`config.mk`:
```
export PLATFORM = asap7
export DESIGN_NAME = swerv_el2_trace_encoder
export DESIGN_NICKNAME = d
export VERILOG_FILES = /design/src/rtl/swerv_el2_trace_pkg.sv /design/src/rtl/swerv_el2_trace_fifo.sv /design/src/rtl/swerv_el2_trace_encoder.sv
export SDC_FILE = /design/constraint.sdc
export NUM_CORES = 1
export LEC_CHECK = 0
export BUFFER_PORTS_ARGS = -buffer_cell BUFx2_ASAP7_75t_R
export CAP_MARGIN = 40
export CORE_UTILIZATION = 30
export CORNER = BC
export DETAILED_ROUTE_END_ITERATION = 10
export PLACE_DENSITY = 0.49
export SYNTH_ARGS = -nofsm -noshare
export SYNTH_HDL_FRONTEND = slang
export SYNTH_HIERARCHICAL = 1
export SYNTH_MINIMUM_KEEP_SIZE = 0
export SYNTH_SLANG_ARGS = --single-unit
```
`constraint.sdc`:
```
# times in ps, capacitances in fF
create_clock -name clk -period 325 [get_ports clk]
set_input_delay 32.5 -clock clk [delete_from_list [all_inputs] [get_ports clk]]
set_output_delay 32.5 -clock clk [all_outputs]
set_load 0.5 [all_outputs]
```
`src/rtl/swerv_el2_trace_pkg.sv`:
```
`default_nettype none
// ============================================================================
// Module      : swerv_el2_trace_pkg
// Description : Shared definitions for the EL2 pipeline trace encoder.
//               Holds the event mask bit positions, the trace header field
//               positions, the snapshot record layout, the serializer state
//               encoding and the end-of-test marker instruction.
// Revision    : 1.0 - initial release
// ============================================================================
package swerv_el2_trace_pkg;

  // Event mask bit positions
  localparam int MASK_WB  = 0;
  localparam int MASK_LWB = 1;
  localparam int MASK_EX  = 2;
  localparam int MASK_DE  = 3;
  localparam int MASK_IF  = 4;

  // Header word field positions
  localparam int HDR_TS_LSB   = 16;
  localparam int HDR_OVF_BIT  = 15;
  localparam int HDR_LOAD_BIT = 5;

  // Decode of this instruction arms the end-of-test detector
  localparam logic [31:0] FINISH_MARKER = 32'h00002013;

  // Serializer states; numeric order matches the payload emission order
  localparam logic [2:0] ST_IDLE  = 3'd0;
  localparam logic [2:0] ST_HDR   = 3'd1;
  localparam logic [2:0] ST_WB    = 3'd2;
  localparam logic [2:0] ST_EX    = 3'd3;
  localparam logic [2:0] ST_DEPC  = 3'd4;
  localparam logic [2:0] ST_DEINS = 3'd5;
  localparam logic [2:0] ST_IF    = 3'd6;

  typedef enum logic [2:0] {
    S_IDLE  = ST_IDLE,
    S_HDR   = ST_HDR,
    S_WB    = ST_WB,
    S_EX    = ST_EX,
    S_DEPC  = ST_DEPC,
    S_DEINS = ST_DEINS,
    S_IF    = ST_IF
  } trace_state_e;

  typedef struct packed {
    logic [15:0] ts;
    logic        ovf;
    logic        is_load;
    logic [4:0]  mask;
    logic [31:0] wb_pc;
    logic [31:0] ex_pc;
    logic [31:0] de_pc;
    logic [31:0] de_insn;
    logic [31:0] if_pc;
  } trace_snap_t;

  // Word that follows 'cur' within a record; ST_IDLE means 'cur' is the last.
  function automatic logic [2:0] trace_next_state(input logic [2:0] cur,
                                                  input logic [4:0] mask);
    logic [2:0] nxt;
    nxt = ST_IDLE;
    if (cur == ST_DEPC)
      nxt = ST_DEINS;
    else if (cur == ST_HDR && mask[MASK_WB])
      nxt = ST_WB;
    else if (cur >= ST_HDR && cur <= ST_WB && mask[MASK_EX])
      nxt = ST_EX;
    else if (cur >= ST_HDR && cur <= ST_EX && mask[MASK_DE])
      nxt = ST_DEPC;
    else if (cur >= ST_HDR && cur <= ST_DEINS && mask[MASK_IF])
      nxt = ST_IF;
    return nxt;
  endfunction

  function automatic logic [31:0] trace_header(input trace_snap_t s);
    logic [31:0] w;
    w                   = '0;
    w[HDR_TS_LSB +: 16] = s.ts;
    w[HDR_OVF_BIT]      = s.ovf;
    w[HDR_LOAD_BIT]     = s.is_load;
    w[4:0]              = s.mask;
    return w;
  endfunction

endpackage
`default_nettype wire

```
`src/rtl/swerv_el2_trace_fifo.sv`:
```
`default_nettype none
// ============================================================================
// Module      : swerv_el2_trace_fifo
// Description : Synchronous single-clock FIFO, one push and one pop per cycle.
//               Head entry is presented combinationally on pop_data.
// Ports       : clk, rst            - clock, synchronous active-high reset
//               push, push_data     - write request (ignored when full)
//               pop, pop_data       - read request (ignored when empty), head
//               full, empty         - occupancy flags
// Revision    : 1.0 - initial release
// ============================================================================
module swerv_el2_trace_fifo #(
  parameter int WIDTH = 32,
  parameter int DEPTH = 8
) (
  input  logic             clk,
  input  logic             rst,
  input  logic             push,
  input  logic [WIDTH-1:0] push_data,
  input  logic             pop,
  output logic [WIDTH-1:0] pop_data,
  output logic             full,
  output logic             empty
);

  localparam int AW = $clog2(DEPTH);

  logic [WIDTH-1:0] mem [DEPTH];
  // One extra pointer bit distinguishes full from empty
  logic [AW:0]      wr_ptr;
  logic [AW:0]      rd_ptr;

  assign empty    = (wr_ptr == rd_ptr);
  assign full     = (wr_ptr[AW-1:0] == rd_ptr[AW-1:0]) && (wr_ptr[AW] != rd_ptr[AW]);
  assign pop_data = mem[rd_ptr[AW-1:0]];

  always_ff @(posedge clk) begin
    if (push && !full)
      mem[wr_ptr[AW-1:0]] <= push_data;
  end

  always_ff @(posedge clk) begin
    if (rst) begin
      wr_ptr <= '0;
      rd_ptr <= '0;
    end else begin
      if (push && !full)
        wr_ptr <= wr_ptr + 1'b1;
      if (pop && !empty)
        rd_ptr <= rd_ptr + 1'b1;
    end
  end

endmodule
`default_nettype wire

```
`src/rtl/swerv_el2_trace_encoder.sv`:
```
`default_nettype none
// ============================================================================
// Module      : swerv_el2_trace_encoder
// Description : Captures per-cycle pipeline snapshots (IF/DE/EX/WB/LWB events)
//               into a FIFO and serializes each one as a header word followed
//               by the payload words of its active events, over a
//               valid/ready stream. Stops capturing after the end-of-test
//               marker retires.
// Ports       : clk, rst                        - clock, sync active-high reset
//               if_req, if_pc                   - fetch request / PC
//               de_valid, de_pc, de_insn        - decode stage
//               ex_valid, ex_pc,
//               lsu_nonblock_load_valid         - execute stage
//               wb_valid, wb_pc, load_wb_valid  - writeback stage
//               out_valid/ready/data/last       - trace word stream
//               drop_count                      - snapshots lost to overflow
//               finish                          - end-of-test seen (sticky)
//               idle                            - nothing queued or in flight
// Revision    : 1.0 - initial release
// ============================================================================
module swerv_el2_trace_encoder
  import swerv_el2_trace_pkg::*;
#(
  parameter int FIFO_DEPTH = 8
) (
  input  logic        clk,
  input  logic        rst,
  input  logic        if_req,
  input  logic [31:0] if_pc,
  input  logic        de_valid,
  input  logic [31:0] de_pc,
  input  logic [31:0] de_insn,
  input  logic        ex_valid,
  input  logic [31:0] ex_pc,
  input  logic        lsu_nonblock_load_valid,
  input  logic [1:0]  wb_valid,
  input  logic [31:0] wb_pc,
  input  logic        load_wb_valid,
  output logic        out_valid,
  input  logic        out_ready,
  output logic [31:0] out_data,
  output logic        out_last,
  output logic [15:0] drop_count,
  output logic        finish,
  output logic        idle
);

  logic        if_req_q;
  logic [31:0] if_pc_q;
  logic [15:0] cycle_cnt;
  logic        ovf_pending;
  logic        armed;
  logic [2:0]  state;
  logic [2:0]  cur_state;
  logic [2:0]  nxt_state;
  logic [4:0]  ev_mask;
  logic        push_req;
  logic        fifo_full;
  logic        fifo_empty;
  logic        xfer;
  logic        pop;
  logic        marker_seen;
  logic        armed_now;
  trace_snap_t push_snap;
  trace_snap_t head;

  // A fetch counts as an event only when it is new: a fresh request or a PC change
  always_comb begin
    ev_mask           = '0;
    ev_mask[MASK_WB]  = |wb_valid;
    ev_mask[MASK_LWB] = load_wb_valid;
    ev_mask[MASK_EX]  = ex_valid;
    ev_mask[MASK_DE]  = de_valid;
    ev_mask[MASK_IF]  = if_req && (!if_req_q || (if_pc != if_pc_q));
  end

  assign push_req = (ev_mask != 5'd0) && !finish;

  always_comb begin
    push_snap.ts      = cycle_cnt;
    push_snap.ovf     = ovf_pending;
    push_snap.is_load = ex_valid && lsu_nonblock_load_valid;
    push_snap.mask    = ev_mask;
    push_snap.wb_pc   = wb_pc;
    push_snap.ex_pc   = ex_pc;
    push_snap.de_pc   = de_pc;
    push_snap.de_insn = de_insn;
    push_snap.if_pc   = if_pc;
  end

  swerv_el2_trace_fifo #(
    .WIDTH ($bits(trace_snap_t)),
    .DEPTH (FIFO_DEPTH)
  ) u_fifo (
    .clk       (clk),
    .rst       (rst),
    .push      (push_req),
    .push_data (push_snap),
    .pop       (pop),
    .pop_data  (head),
    .full      (fifo_full),
    .empty     (fifo_empty)
  );

  // 'state' only remembers progress inside a record; an idle serializer with a
  // queued entry is already presenting that entry's header, so records run
  // back-to-back without a bubble.
  assign cur_state = (state == ST_IDLE && !fifo_empty) ? ST_HDR : state;
  assign nxt_state = trace_next_state(cur_state, head.mask);
  assign out_valid = (cur_state != ST_IDLE);
  assign out_last  = out_valid && (nxt_state == ST_IDLE);
  assign xfer      = out_valid && out_ready;
  assign pop       = xfer && out_last;
  assign idle      = fifo_empty && (state == ST_IDLE);

  always_comb begin
    out_data = '0;
    case (cur_state)
      ST_HDR:   out_data = trace_header(head);
      ST_WB:    out_data = head.wb_pc;
      ST_EX:    out_data = head.ex_pc;
      ST_DEPC:  out_data = head.de_pc;
      ST_DEINS: out_data = head.de_insn;
      ST_IF:    out_data = head.if_pc;
      default:  out_data = '0;
    endcase
  end

  // The marker arms in the same cycle it decodes, so a same-cycle writeback
  // already finishes; the finishing cycle's snapshot is still captured.
  assign marker_seen = de_valid && (de_insn == FINISH_MARKER);
  assign armed_now   = armed || marker_seen;

  always_ff @(posedge clk) begin
    if (rst) begin
      if_req_q    <= 1'b0;
      if_pc_q     <= '0;
      cycle_cnt   <= '0;
      ovf_pending <= 1'b0;
      armed       <= 1'b0;
      finish      <= 1'b0;
      drop_count  <= '0;
      state       <= ST_IDLE;
    end else begin
      if_req_q  <= if_req;
      if_pc_q   <= if_pc;
      cycle_cnt <= cycle_cnt + 16'd1;
      if (marker_seen)
        armed <= 1'b1;
      if (armed_now && (|wb_valid))
        finish <= 1'b1;
      if (push_req) begin
        if (fifo_full) begin
          ovf_pending <= 1'b1;
          if (drop_count != 16'hFFFF)
            drop_count <= drop_count + 16'd1;
        end else begin
          ovf_pending <= 1'b0;
        end
      end
      if (xfer)
        state <= nxt_state;
    end
  end

endmodule
`default_nettype wire

```
==> results of run 1 <==
-- cells by family after synthesis --
group | Yosys count
flops | 1546
compound gates | 3093
xor+xnor | 28
buf+inv | 1967
simple gates | 2208
-- critical path, cell delays in order (launching register included) --
cell	delay, ps
DFFHQNx3_ASAP7_75t_R	56
BUFx6f_ASAP7_75t_R	19
BUFx12f_ASAP7_75t_R	16
BUFx12f_ASAP7_75t_R	27
BUFx12f_ASAP7_75t_R	20
OA211x2_ASAP7_75t_R	30
OR3x1_ASAP7_75t_R	22
OA21x2_ASAP7_75t_R	17
AO221x1_ASAP7_75t_R	22
AO221x2_ASAP7_75t_R	32
BUFx3_ASAP7_75t_R	17
-- cell type report --
| type | instances | share of cell area, % |
|---|---|---|
| flip-flops and latches | 1546 | 35.2 |
| clock inverters | 16 | 0.165 |
| well taps | 665 | 1.51 |
| inverters | 1161 | 3.97 |
| repair buffers | 1958 | 15.5 |
| multi-input cells | 5330 | 39.7 |
| clock buffers | 145 | 3.97 |
-- power by group --
group | leakage, nW | internal [mW] | switching (mW)
Clock | 53.2 | 4.68 | 2.83
Combinational | 610 | 4.70 | 3.88
Sequential | 242 | 11.0 | 1.20
-- metal layers --
metal	share of wire [%]	vias up	wire, µm
M7	0	-	0
M4	8.9	440	3250
M2	40	49400	14700
M3	49	5233	17900
M5	2.2	8	796
M6	0.0082	2	3
M1	-	32400	-
-- registers in the layout (all words and copies together), names as in the netlist, named ones only --
register       count
cycle_cnt         16
if_pc_q           32
finish             1
ovf_pending        1
u_fifo/mem      1464
u_fifo/rd_ptr      4
armed              1
u_fifo/wr_ptr      4
state              3
if_req_q           1
drop_count        16
-- through the flow --
step                cell area (µm²)  worst slack [ps]  util [%]  TNS [ps]  cells
finish                         1280              -122      35.9    -30586  10800
global route                   1280              -131      35.9    -37705  10800
CTS                            1260              -123      35.4    -15237  10700
detailed placement             1120             -38.7      31.4    -40978   9591
global placement               1120             -40.3      31.4    -41398   9591
floorplan                      1080             -2.31         -     -2.31   8842
-- cells in the final DEF, fill, tap and decap left out, types with 19 or more instances in the layout --
master and count:
AND2x2_ASAP7_75t_R 57, AND3x1_ASAP7_75t_R 942, AO21x1_ASAP7_75t_R 1690, AO221x1_ASAP7_75t_R 26, AO221x2_ASAP7_75t_R 25, AO32x1_ASAP7_75t_R 23
AOI21x1_ASAP7_75t_R 369, BUFx12f_ASAP7_75t_R 158, BUFx2_ASAP7_75t_R 1153, BUFx24_ASAP7_75t_R 97, BUFx3_ASAP7_75t_R 341, BUFx4_ASAP7_75t_R 22
BUFx4f_ASAP7_75t_R 41, BUFx6f_ASAP7_75t_R 266, DFFHQNx1_ASAP7_75t_R 1543, INVx1_ASAP7_75t_R 1156, NAND2x1_ASAP7_75t_R 562, NOR2x1_ASAP7_75t_R 209
OA211x2_ASAP7_75t_R 554, OA21x2_ASAP7_75t_R 372, OR3x1_ASAP7_75t_R 374, OR4x1_ASAP7_75t_R 19, XNOR2x2_ASAP7_75t_R 23
-- worst paths after layout --
kind	cells after the start	slack, ps	from	endpoint
setup / recovery	10	-122	register	out_data[4]
hold / removal	6	19	load_wb_valid	u_fifo/mem[5][161]$_DFFE_PP_
setup reg to reg	14	-35	if_pc_q[20]$_SDFF_PP0_	u_fifo/mem[6][115]$_DFFE_PP_
hold reg to reg	1	35	armed$_SDFFE_PP0P_	armed$_SDFFE_PP0P_
-- timing repair --
| item | CTS | global route |
|---|---|---|
| gates cloned | 40 | 42 |
| hold buffers | 931 | 0 |
| resized for setup | 284 | 169 |
| setup buffers | 22 | 38 |
| endpoints found under the hold margin | 1393 | 0 |
| pin swaps | 139 | 114 |
| setup endpoints to repair | 1491 | 1483 |
==> flow_metrics.tcl, run 1 <==
set metrics [dict create \
    multi_input_comb_area_um2 509 \
    horizontal_die_dimension_um 61.9 \
    io_pins 222 \
    totalPowerFinal_mw 28.3 \
    worst_ir_drop_vdd_v 0.00964 \
    synth_fa_ha_area_share_pct 0 \
    synthTopCellsByCount "AO21x1_ASAP7_75t_R (1,692), DFFHQNx1_ASAP7_75t_R (1,546), INVx1_ASAP7_75t_R (1,160)" \
    critical_path_arrival_ps 415 \
    route.antenna.remaining_nets 0 \
    core_area_um2 3570 \
    synth_xor_xnor_area_share_pct 0.417 \
    number_of_clock_sinks_seen_by_cts 1546 \
    h-tree-depth 3 \
    power_per_cell_area_nw_per_um2 22000 \
    post_synthesis_cell_area_um2 1080 \
    synth-seq-area-share_pct 41.9 \
    worst_slack_ps -122 \
    unrepaired_setup_endpoints_after_global_routing "true" \
    hpwlAfterDp_mm 23.9 \
    finalHoldViolations 0 \
    min_period_over_period_pct 138 \
    gr-usage-all-layers_pct 10.8 \
    routed_via_density 8.08 \
    clkSlewWorstSetupHoldPaths_ps 17 \
    cap_violations 0 \
    netlist.area_leader.share_pct 41.9 \
    io_buffer_count 221 \
    max_clock_freq_mhz 2240 \
    detailedRoute.firstPassIterationCount 5 \
    headroom_to_the_max_slew_limit_pct 47.9 \
    worst_ep_required_time_ps 293 \
    holdWs_ps 19.3 \
    finish.net_count 10300 \
    area_growth_syn_to_layout_pct 19.1 \
    drv_slew 0 \
    synth.yosys.warnings 33 \
    ys_types 39 \
    global_route.usage.m4_pct 2.47 \
    first_global_vias 75500 \
    synth-main-ff-cell "DFFHQNx1_ASAP7_75t_R" \
    worstMarginPinSlew_ps 167 \
    largest_net_degree_at_the_start_of_global_routing 78 \
    grt-ovfl-total 0 \
    grt-busiest-layer "M2" \
    synthDominantAreaCellType "DFFHQNx1_ASAP7_75t_R" \
    worst_clock_skew_on_the_final_layout_ps 13.3 \
    cts_root_buf "BUFx16f_ASAP7_75t_R" \
    setup.worst_path.start_class "register" \
    layout.area.seq_um2 451 \
    synth_seq_cells 1546 \
    detail_route.iter0.violations 2110 \
    final.fill_count 16800 \
    critPathMaxFanout 21 \
    ctsLongestPathBuffers 4 \
    synth_top_cells_by_area "DFFHQNx1_ASAP7_75t_R (42%), AO21x1_ASAP7_75t_R (14%), AND3x1_ASAP7_75t_R (7.7%), OA211x2_ASAP7_75t_R (6.0%), INVx1_ASAP7_75t_R (4.7%)" \
    end_kind "output port" \
    num_vias 87500 \
    grt_first_pass_wirelength_mm 50.1 \
    synth_async_sr_flop_share_pct 0 \
    min_period_ps 447 \
    gp_routability_congestion 0.576 \
    dominant_combinational_cell_family_by_area_after_synthesis "compound AO/OA/AOI/OAI gates" \
    total_clock_buffers_created_by_cts 93 \
    antenna-diode-count 0 \
    wl_per_cell_um 3.39 \
    route.final.wire_length_mm 36.7 \
    worst_hold_path_class "input port to register" \
    average_footprint_of_a_synthesized_cell_um2 0.122 \
    failed_checks "negative setup slack" \
    m2_usage_pct 25.6 \
    layout-drive-gt1-share_pct 31.6 \
    rows 221 \
    design.die.area_um2 3830 \
    insertion_delay_ps 100 \
    synthesized_area_fraction_occupied_by_ao_oa_aoi_and_oai_cells_pct 28.7 \
    tritoncts "done" \
    initial_core_utilization_pct 30.2 \
    fp.dieH_um 61.9 \
    critPathKind "register to output port" \
    syn-num-nets 9012 \
    outcome "complete, but fails checks" \
    post_synth_and_or_nand_nor_area_fraction_pct 18.1 \
    postSynthCellCount 8842 \
    grt_util_m3_pct 22.4 \
    report.final.setup_viol 1494 \
    route.detailed.drc 0 \
    synthMostInstantiatedCell "AO21x1_ASAP7_75t_R" \
    leakage_nw 905 \
]
(Power assumes the default switching activity.)
==> inputs of run 2 (changes only) <==
--- a/config.mk
+++ b/config.mk
@@ -11,6 +11,7 @@
 export CORNER = BC
 export DETAILED_ROUTE_END_ITERATION = 10
 export PLACE_DENSITY = 0.49
+export SETUP_SLACK_MARGIN = 15.0
 export SYNTH_ARGS = -nofsm -noshare
 export SYNTH_HDL_FRONTEND = slang
 export SYNTH_HIERARCHICAL = 1
==> constraint.sdc (replaced) <==
# times in ps, capacitances in fF
create_clock -name clk -period 325 [get_ports clk]
set_input_delay 65 -clock clk [delete_from_list [all_inputs] [get_ports clk]]
set_output_delay 65 -clock clk [all_outputs]
set_load 5 [all_outputs]
==> run 2 against run 1 <==
The run still ends with negative setup slack unresolved; first-iteration DRC count grew 12%; global-route usage is 0.30 points lower; sequential power about the same; non-clock buffer count shrank 507; sequential share of layout area up 1.3 points; clock skew down 0.074 ps.
==> flow_metrics.tcl, run 2 (synthesized netlist as in run 1, its figures left out) <==
set metrics [dict create \
    insertion_delay_ps 98 \
    finalHoldViolations 0 \
    detailedRoute.firstPassIterationCount 6 \
    worstMarginPinSlew_ps 227 \
    unrepaired_setup_endpoints_after_global_routing "true" \
    min_period_ps 468 \
    clkSlewWorstSetupHoldPaths_ps 17 \
    cap_violations 0 \
    core_area_um2 3570 \
    worstHoldPathCells 4 \
    finish.net_count 9755 \
    antenna-diode-count 0 \
    fp.dieH_um 61.9 \
    end_kind "output port" \
    cp_num_buf_inv 6 \
    area_growth_syn_to_layout_pct 15.0 \
    critPathKind "register to output port" \
    design.die.area_um2 3830 \
    failed_checks "negative setup slack" \
    worst_ir_drop_vdd_v 0.00929 \
    cpMostUsedCell "BUFx12f_ASAP7_75t_R" \
    critical_path_arrival_ps 403 \
    total_clock_buffers_created_by_cts 93 \
    route.final.wire_length_mm 35.8 \
    most_frequent_standard_cell_in_the_layout_excluding_fill_and_tap_cells "AO21x1_ASAP7_75t_R" \
    r2r_end "u_fifo/rd_ptr[3]$_SDFFE_PP0P_" \
    min_period_over_period_pct 144 \
    hpwlAfterDp_mm 23.3 \
    setup.reg_to_reg.worst_slack_ps -38 \
    r2r_cell_count 18 \
    worst_path_slowest_cell "DFFHQNx3_ASAP7_75t_R" \
    holdWs_ps 15.7 \
    initial_core_utilization_pct 30.2 \
    critPathMaxFanout 37 \
    worst_hold_startpoint "de_insn[2]" \
    drv_slew 0 \
    gp_routability_congestion 0.573 \
    cp_cell_sequence "BUFx6f > BUFx12f > BUFx3 > BUFx12f > BUFx12f > OA211x2 > OR3x1 > OA21x2 > AO222x2 > AO21x2 > BUFx6f" \
    num_vias 84900 \
    most_frequent_cells_in_the_layout "AO21x1_ASAP7_75t_R (1,688), DFFHQNx1_ASAP7_75t_R (1,543), INVx1_ASAP7_75t_R (1,155)" \
    largest_net_degree_at_the_start_of_global_routing 87 \
    routed_via_density 8.23 \
    outcome "complete, but fails checks" \
    postLayoutCellArea_um2 1240 \
    min_to "u_fifo/mem[2][34]$_DFFE_PP_" \
    wl_per_cell_um 3.47 \
    power_per_cell_area_nw_per_um2 22800 \
    setup.worst_path.start_class "register" \
    grt_first_pass_wirelength_mm 48.6 \
    final.setup.tns_ps -29301 \
    headroom_to_the_max_slew_limit_pct 29.1 \
    gr-usage-all-layers_pct 10.5 \
    first_global_vias 71800 \
    max_clock_freq_mhz 2140 \
    rows 221 \
    route.detailed.drc 0 \
    grt-ovfl-total 0 \
    detail_route.iter0.violations 2355 \
    tritoncts "done" \
    worst_ep_required_time_ps 260 \
    timing.critical_path.max_delay_family "compound AO/OA/AOI/OAI gates" \
    horizontal_die_dimension_um 61.9 \
    largest_reg_flops 1464 \
    worst_clock_skew_on_the_final_layout_ps 13.2 \
    worst_slack_ps -143 \
    report.final.setup_viol 1475 \
    cts_root_buf "BUFx16f_ASAP7_75t_R" \
    worst_hold_path_class "input port to register" \
    route.antenna.remaining_nets 0 \
    layout-drive-gt1-share_pct 28.1 \
    h-tree-depth 3 \
    number_of_clock_sinks_seen_by_cts 1546 \
    io_pins 222 \
    placed_cell_area_um2 1120 \
    leakage_nw 866 \
    ctsLongestPathBuffers 4 \
    max_stage_delay_ps 51 \
    io_buffer_count 221 \
]
run 2: cell count changes in the layout (fill, tap and decap cells not counted), sizes merged:
cell,change
INV,+9
CKINVDC,-2
NOR2,-1
BUF,-510
AND2,+1
run 2: power breakdown:
part / total (mW) / switching [mW] / leakage [nW] / internal (mW)
Combinational: 8.66 / 3.99 / 572 / 4.67
Clock: 7.44 / 2.81 / 52.5 / 4.63
Sequential: 12.2 / 1.19 / 242 / 11.0
run 2: per-layer routing:
layer  track usage (%)  vias up  routed length [µm]
M7                   0        -                   0
M6                   0        0                   2
M5                1.24        2                 624
M4                2.44      390                3220
M3                21.9     4965               17500
M2                25.1    48200               14400
M1                   -    31400                   -
run 2: tightest hold or removal path, stage by stage:
cell                delay [ps]
BUFx2_ASAP7_75t_R           10
BUFx2_ASAP7_75t_R           18
AND3x1_ASAP7_75t_R          15
AO21x1_ASAP7_75t_R          12
run 2: how the worst max path moves through the flow:
stage / cells after the start / to / start / slack (ps)
after floorplan: 14 / u_fifo/mem[5][142]$_DFFE_PP_ / if_pc[20] / -17
after global placement: 15 / u_fifo/mem[7][46]$_DFFE_PP_ / if_pc[20] / -65
after detailed placement: 15 / u_fifo/mem[7][46]$_DFFE_PP_ / if_pc[15] / -62
after CTS: 11 / out_data[1] / register / -161
after global routing: 12 / out_data[3] / register / -156
final: 11 / out_data[14] / register / -143
run 2: layout make-up:
| class | instances | area [µm²] |
|---|---|---|
| Inverter | 1161 | 51.0 |
| Timing Repair Buffer | 1451 | 155 |
| Fill cell | 16600 | 2330 |
| Clock inverter | 21 | 2.00 |
| Clock buffer | 142 | 50.1 |
| Multi-Input combinational cell | 5330 | 509 |
| Tap cell | 665 | 19.4 |
| Timing Repair inverter | 2 | 0.175 |
| Sequential cell | 1546 | 451 |
run 2: per-stage QoR:
stage / power, mW / utilization (%) / instances / worst slack (ps)
3_3_place_gp: 20.6 / 31.4 / 9559 / -64.5
4_1_cts: 28.2 / 34.1 / 10200 / -161
2_1_floorplan: 19.1 / - / 8842 / -17.2
6_report: 28.3 / 34.7 / 10300 / -143
3_5_place_dp: 20.7 / 31.4 / 9559 / -61.8
5_1_grt: 29.0 / 34.7 / 10300 / -156
run 2: what timing repair did:
action / in CTS / in global routing
hold buffers: 459 / 0
setup endpoints to repair: 1501 / 1503
gates resized for setup: 203 / 191
gates cloned: 14 / 45
pin swaps: 24 / 71
hold endpoints to repair: 1290 / 0
setup buffers: 19 / 59
==> inputs of run 3 (changes only) <==
--- a/config.mk
+++ b/config.mk
@@ -10,7 +10,7 @@
 export CORE_UTILIZATION = 30
 export CORNER = BC
 export DETAILED_ROUTE_END_ITERATION = 10
-export PLACE_DENSITY = 0.49
+export PLACE_DENSITY = 0.55
 export SETUP_SLACK_MARGIN = 15.0
 export SYNTH_ARGS = -nofsm -noshare
 export SYNTH_HDL_FRONTEND = slang
==> run 3 against run 2 <==
The run still ends with negative setup slack unresolved; clock skew up 0.64 ps; sequential cell count unchanged; maximum frequency down 2.2%; utilization up 0.42 points; die area unchanged; non-clock buffer count up 87; total power up 0.92%; routed wire length down 2.2%; final cell count up 0.85%; critical path type unchanged; highest routed layer unchanged.
==> flow_metrics.tcl, run 3 (synthesized netlist as in run 1, its figures left out) <==
set metrics [dict create \
    min_period_over_period_pct 147 \
    switchingPower_mw 8.05 \
    worst_ir_drop_vdd_v 0.0148 \
    failed_checks "negative setup slack" \
    cp_cell_sequence "BUFx10 > BUFx12f > BUFx12f > BUFx3 > OA211x2 > OR3x1 > OA21x2 > AO221x2 > BUFx3" \
    fin_util_pct 35.1 \
    max_clock_freq_mhz 2090 \
    worst_ep_required_time_ps 260 \
    worst_path_slowest_cell "DFFHQNx3_ASAP7_75t_R" \
    detail_route.iter0.violations 2570 \
    detailedRoute.firstPassIterationCount 5 \
    swShare_pct 28.2 \
    pwr-share-clk_pct 26.7 \
    route.detailed.drc 0 \
    io_buffer_count 221 \
    total_clock_buffers_created_by_cts 92 \
    r2r_cell_count 16 \
    most_frequent_cells_in_the_layout "AO21x1_ASAP7_75t_R (1,688), DFFHQNx1_ASAP7_75t_R (1,543), INVx1_ASAP7_75t_R (1,155)" \
    totalPowerFinal_mw 28.5 \
    most_frequent_standard_cell_in_the_layout_excluding_fill_and_tap_cells "AO21x1_ASAP7_75t_R" \
    leakage_nw 887 \
    core_area_um2 3570 \
    first_global_vias 73600 \
    combinational_fraction_of_design_power_pct 30.6 \
    initial_core_utilization_pct 30.2 \
    power_per_cell_area_nw_per_um2 22800 \
    setup.worst_path.start_class "register" \
    insertion_delay_ps 100 \
    route.final.wire_length_mm 35.0 \
    critPathKind "register to output port" \
    number_of_clock_sinks_seen_by_cts 1546 \
    critical_path_arrival_ps 414 \
    internal-power_mw 20.5 \
    gr-usage-all-layers_pct 10.3 \
    r2r_end "u_fifo/mem[7][70]$_DFFE_PP_" \
    critPathMaxFanout 34 \
    report.final.setup_viol 1404 \
    rows 221 \
    horizontal_die_dimension_um 61.9 \
    worstMarginPinSlew_ps 165 \
    detailedPlace.worstSlack_ps -69.2 \
    design.die.area_um2 3830 \
    worst_slack_ps -154 \
    finalHoldViolations 0 \
    largest_net_degree_at_the_start_of_global_routing 113 \
    unrepaired_setup_endpoints_after_global_routing "true" \
    num_vias 85400 \
    grt_first_pass_wirelength_mm 48.4 \
    clkSlewWorstSetupHoldPaths_ps 13 \
    gp_routability_congestion 0.586 \
    final.fill_count 16200 \
    min_period_ps 479 \
    fp.dieH_um 61.9 \
    worstReg2RegStart "if_pc_q[15]$_SDFF_PP0_" \
    hpwlAfterDp_mm 23.4 \
    area_growth_syn_to_layout_pct 16.4 \
    worst_clock_skew_on_the_final_layout_ps 13.8 \
    cts_root_buf "BUFx16f_ASAP7_75t_R" \
    layout-drive-gt1-share_pct 28.8 \
    routed_via_density 8.21 \
    h-tree-depth 3 \
    antenna-diode-count 0 \
    wl_per_cell_um 3.36 \
    max_stage_delay_ps 57 \
    ctsLongestPathBuffers 4 \
    worst_hold_startpoint "de_insn[20]" \
    min_to "u_fifo/mem[7][52]$_DFFE_PP_" \
    setup.reg_to_reg.worst_slack_ps -36 \
    largest_reg_flops 1464 \
    seqPwrFrac_pct 42.7 \
    worst_hold_path_class "input port to register" \
    grt-ovfl-total 0 \
    end_kind "output port" \
    drv_slew 0 \
    headroom_to_the_max_slew_limit_pct 48.4 \
    finish.net_count 9839 \
    io_pins 222 \
    worstHoldPathCells 4 \
    route.antenna.remaining_nets 0 \
    cap_violations 0 \
    tritoncts "done" \
    outcome "complete, but fails checks" \
]
==> run 3: area by class of cell <==
| cell class | count | area [µm²] | share of cell area [%] |
|---|---|---|---|
| multi-input cells | 5330 | 509 | 40.7 |
| flip-flops and latches | 1546 | 451 | 36.0 |
| repair buffers | 1538 | 168 | 13.4 |
| clock buffers | 145 | 51.6 | 4.12 |
| inverters | 1161 | 51.0 | 4.07 |
| well taps | 665 | 19.4 | 1.55 |
| clock inverters | 21 | 2.80 | 0.223 |
==> run 3: what timing repair did <==
action                     4_1_cts  5_1_grt
hold endpoints to repair      1276        0
cloned                          37       21
setup endpoints to repair     1507     1507
setup buffers                   51       41
pin swaps                      138       87
gates resized for setup        306      174
hold buffers                   471        0
==> run 3: how the worst max path moves through the flow <==
stage / depth (start not counted) / start / end
after floorplan: 14 / if_pc[20] / u_fifo/mem[5][142]$_DFFE_PP_
after global placement: 14 / if_pc[25] / u_fifo/mem[7][84]$_DFFE_PP_
after detailed placement: 14 / if_pc[25] / u_fifo/mem[7][116]$_DFFE_PP_
after CTS: 10 / register / out_data[0]
after global routing: 10 / register / out_data[31]
final: 9 / register / out_data[31]
==> run 3: power by group through the flow <==
stage	Clock [mW]	Combinational [mW]	Sequential (mW)
2_1_floorplan	0	6.78	12.3
3_3_place_gp	0	8.18	12.4
3_5_place_dp	0	8.23	12.4
4_1_cts	7.64	8.57	12.2
5_1_grt	7.84	9.08	12.3
6_report	7.62	8.73	12.2
==> run 3: critical path: cells and delay by family (launching register included) <==
| kind | cells | cell delay, ps |
|---|---|---|
| buffers and inverters | 5 | 119 |
| AO/OA/AOI/OAI | 3 | 75 |
| flip-flops | 1 | 57 |
| AND/OR/NAND/NOR | 1 | 21 |
==> run 3: per-stage QoR <==
step / hold WS [ps] / setup TNS [ps] / cell area (µm²) / instances
after global placement: 34.4 / -82858 / 1120 / 9619
after floorplan: 33.2 / -19901 / 1090 / 8842
after CTS: 0.110 / -12882 / 1240 / 10300
final: 18.5 / -30486 / 1250 / 10400
after global routing: 7.77 / -36632 / 1250 / 10400
after detailed placement: 34.8 / -82237 / 1120 / 9619
==> run 3: metal layers <==
metal | up-vias | routed length, µm | track usage (%)
M7 | - | 0 | 0
M6 | 0 | 4 | 0
M5 | 4 | 873 | 1.69
M4 | 511 | 3590 | 2.52
M3 | 5617 | 17200 | 21.7
M2 | 47800 | 13300 | 24.2
M1 | 31500 | - | -
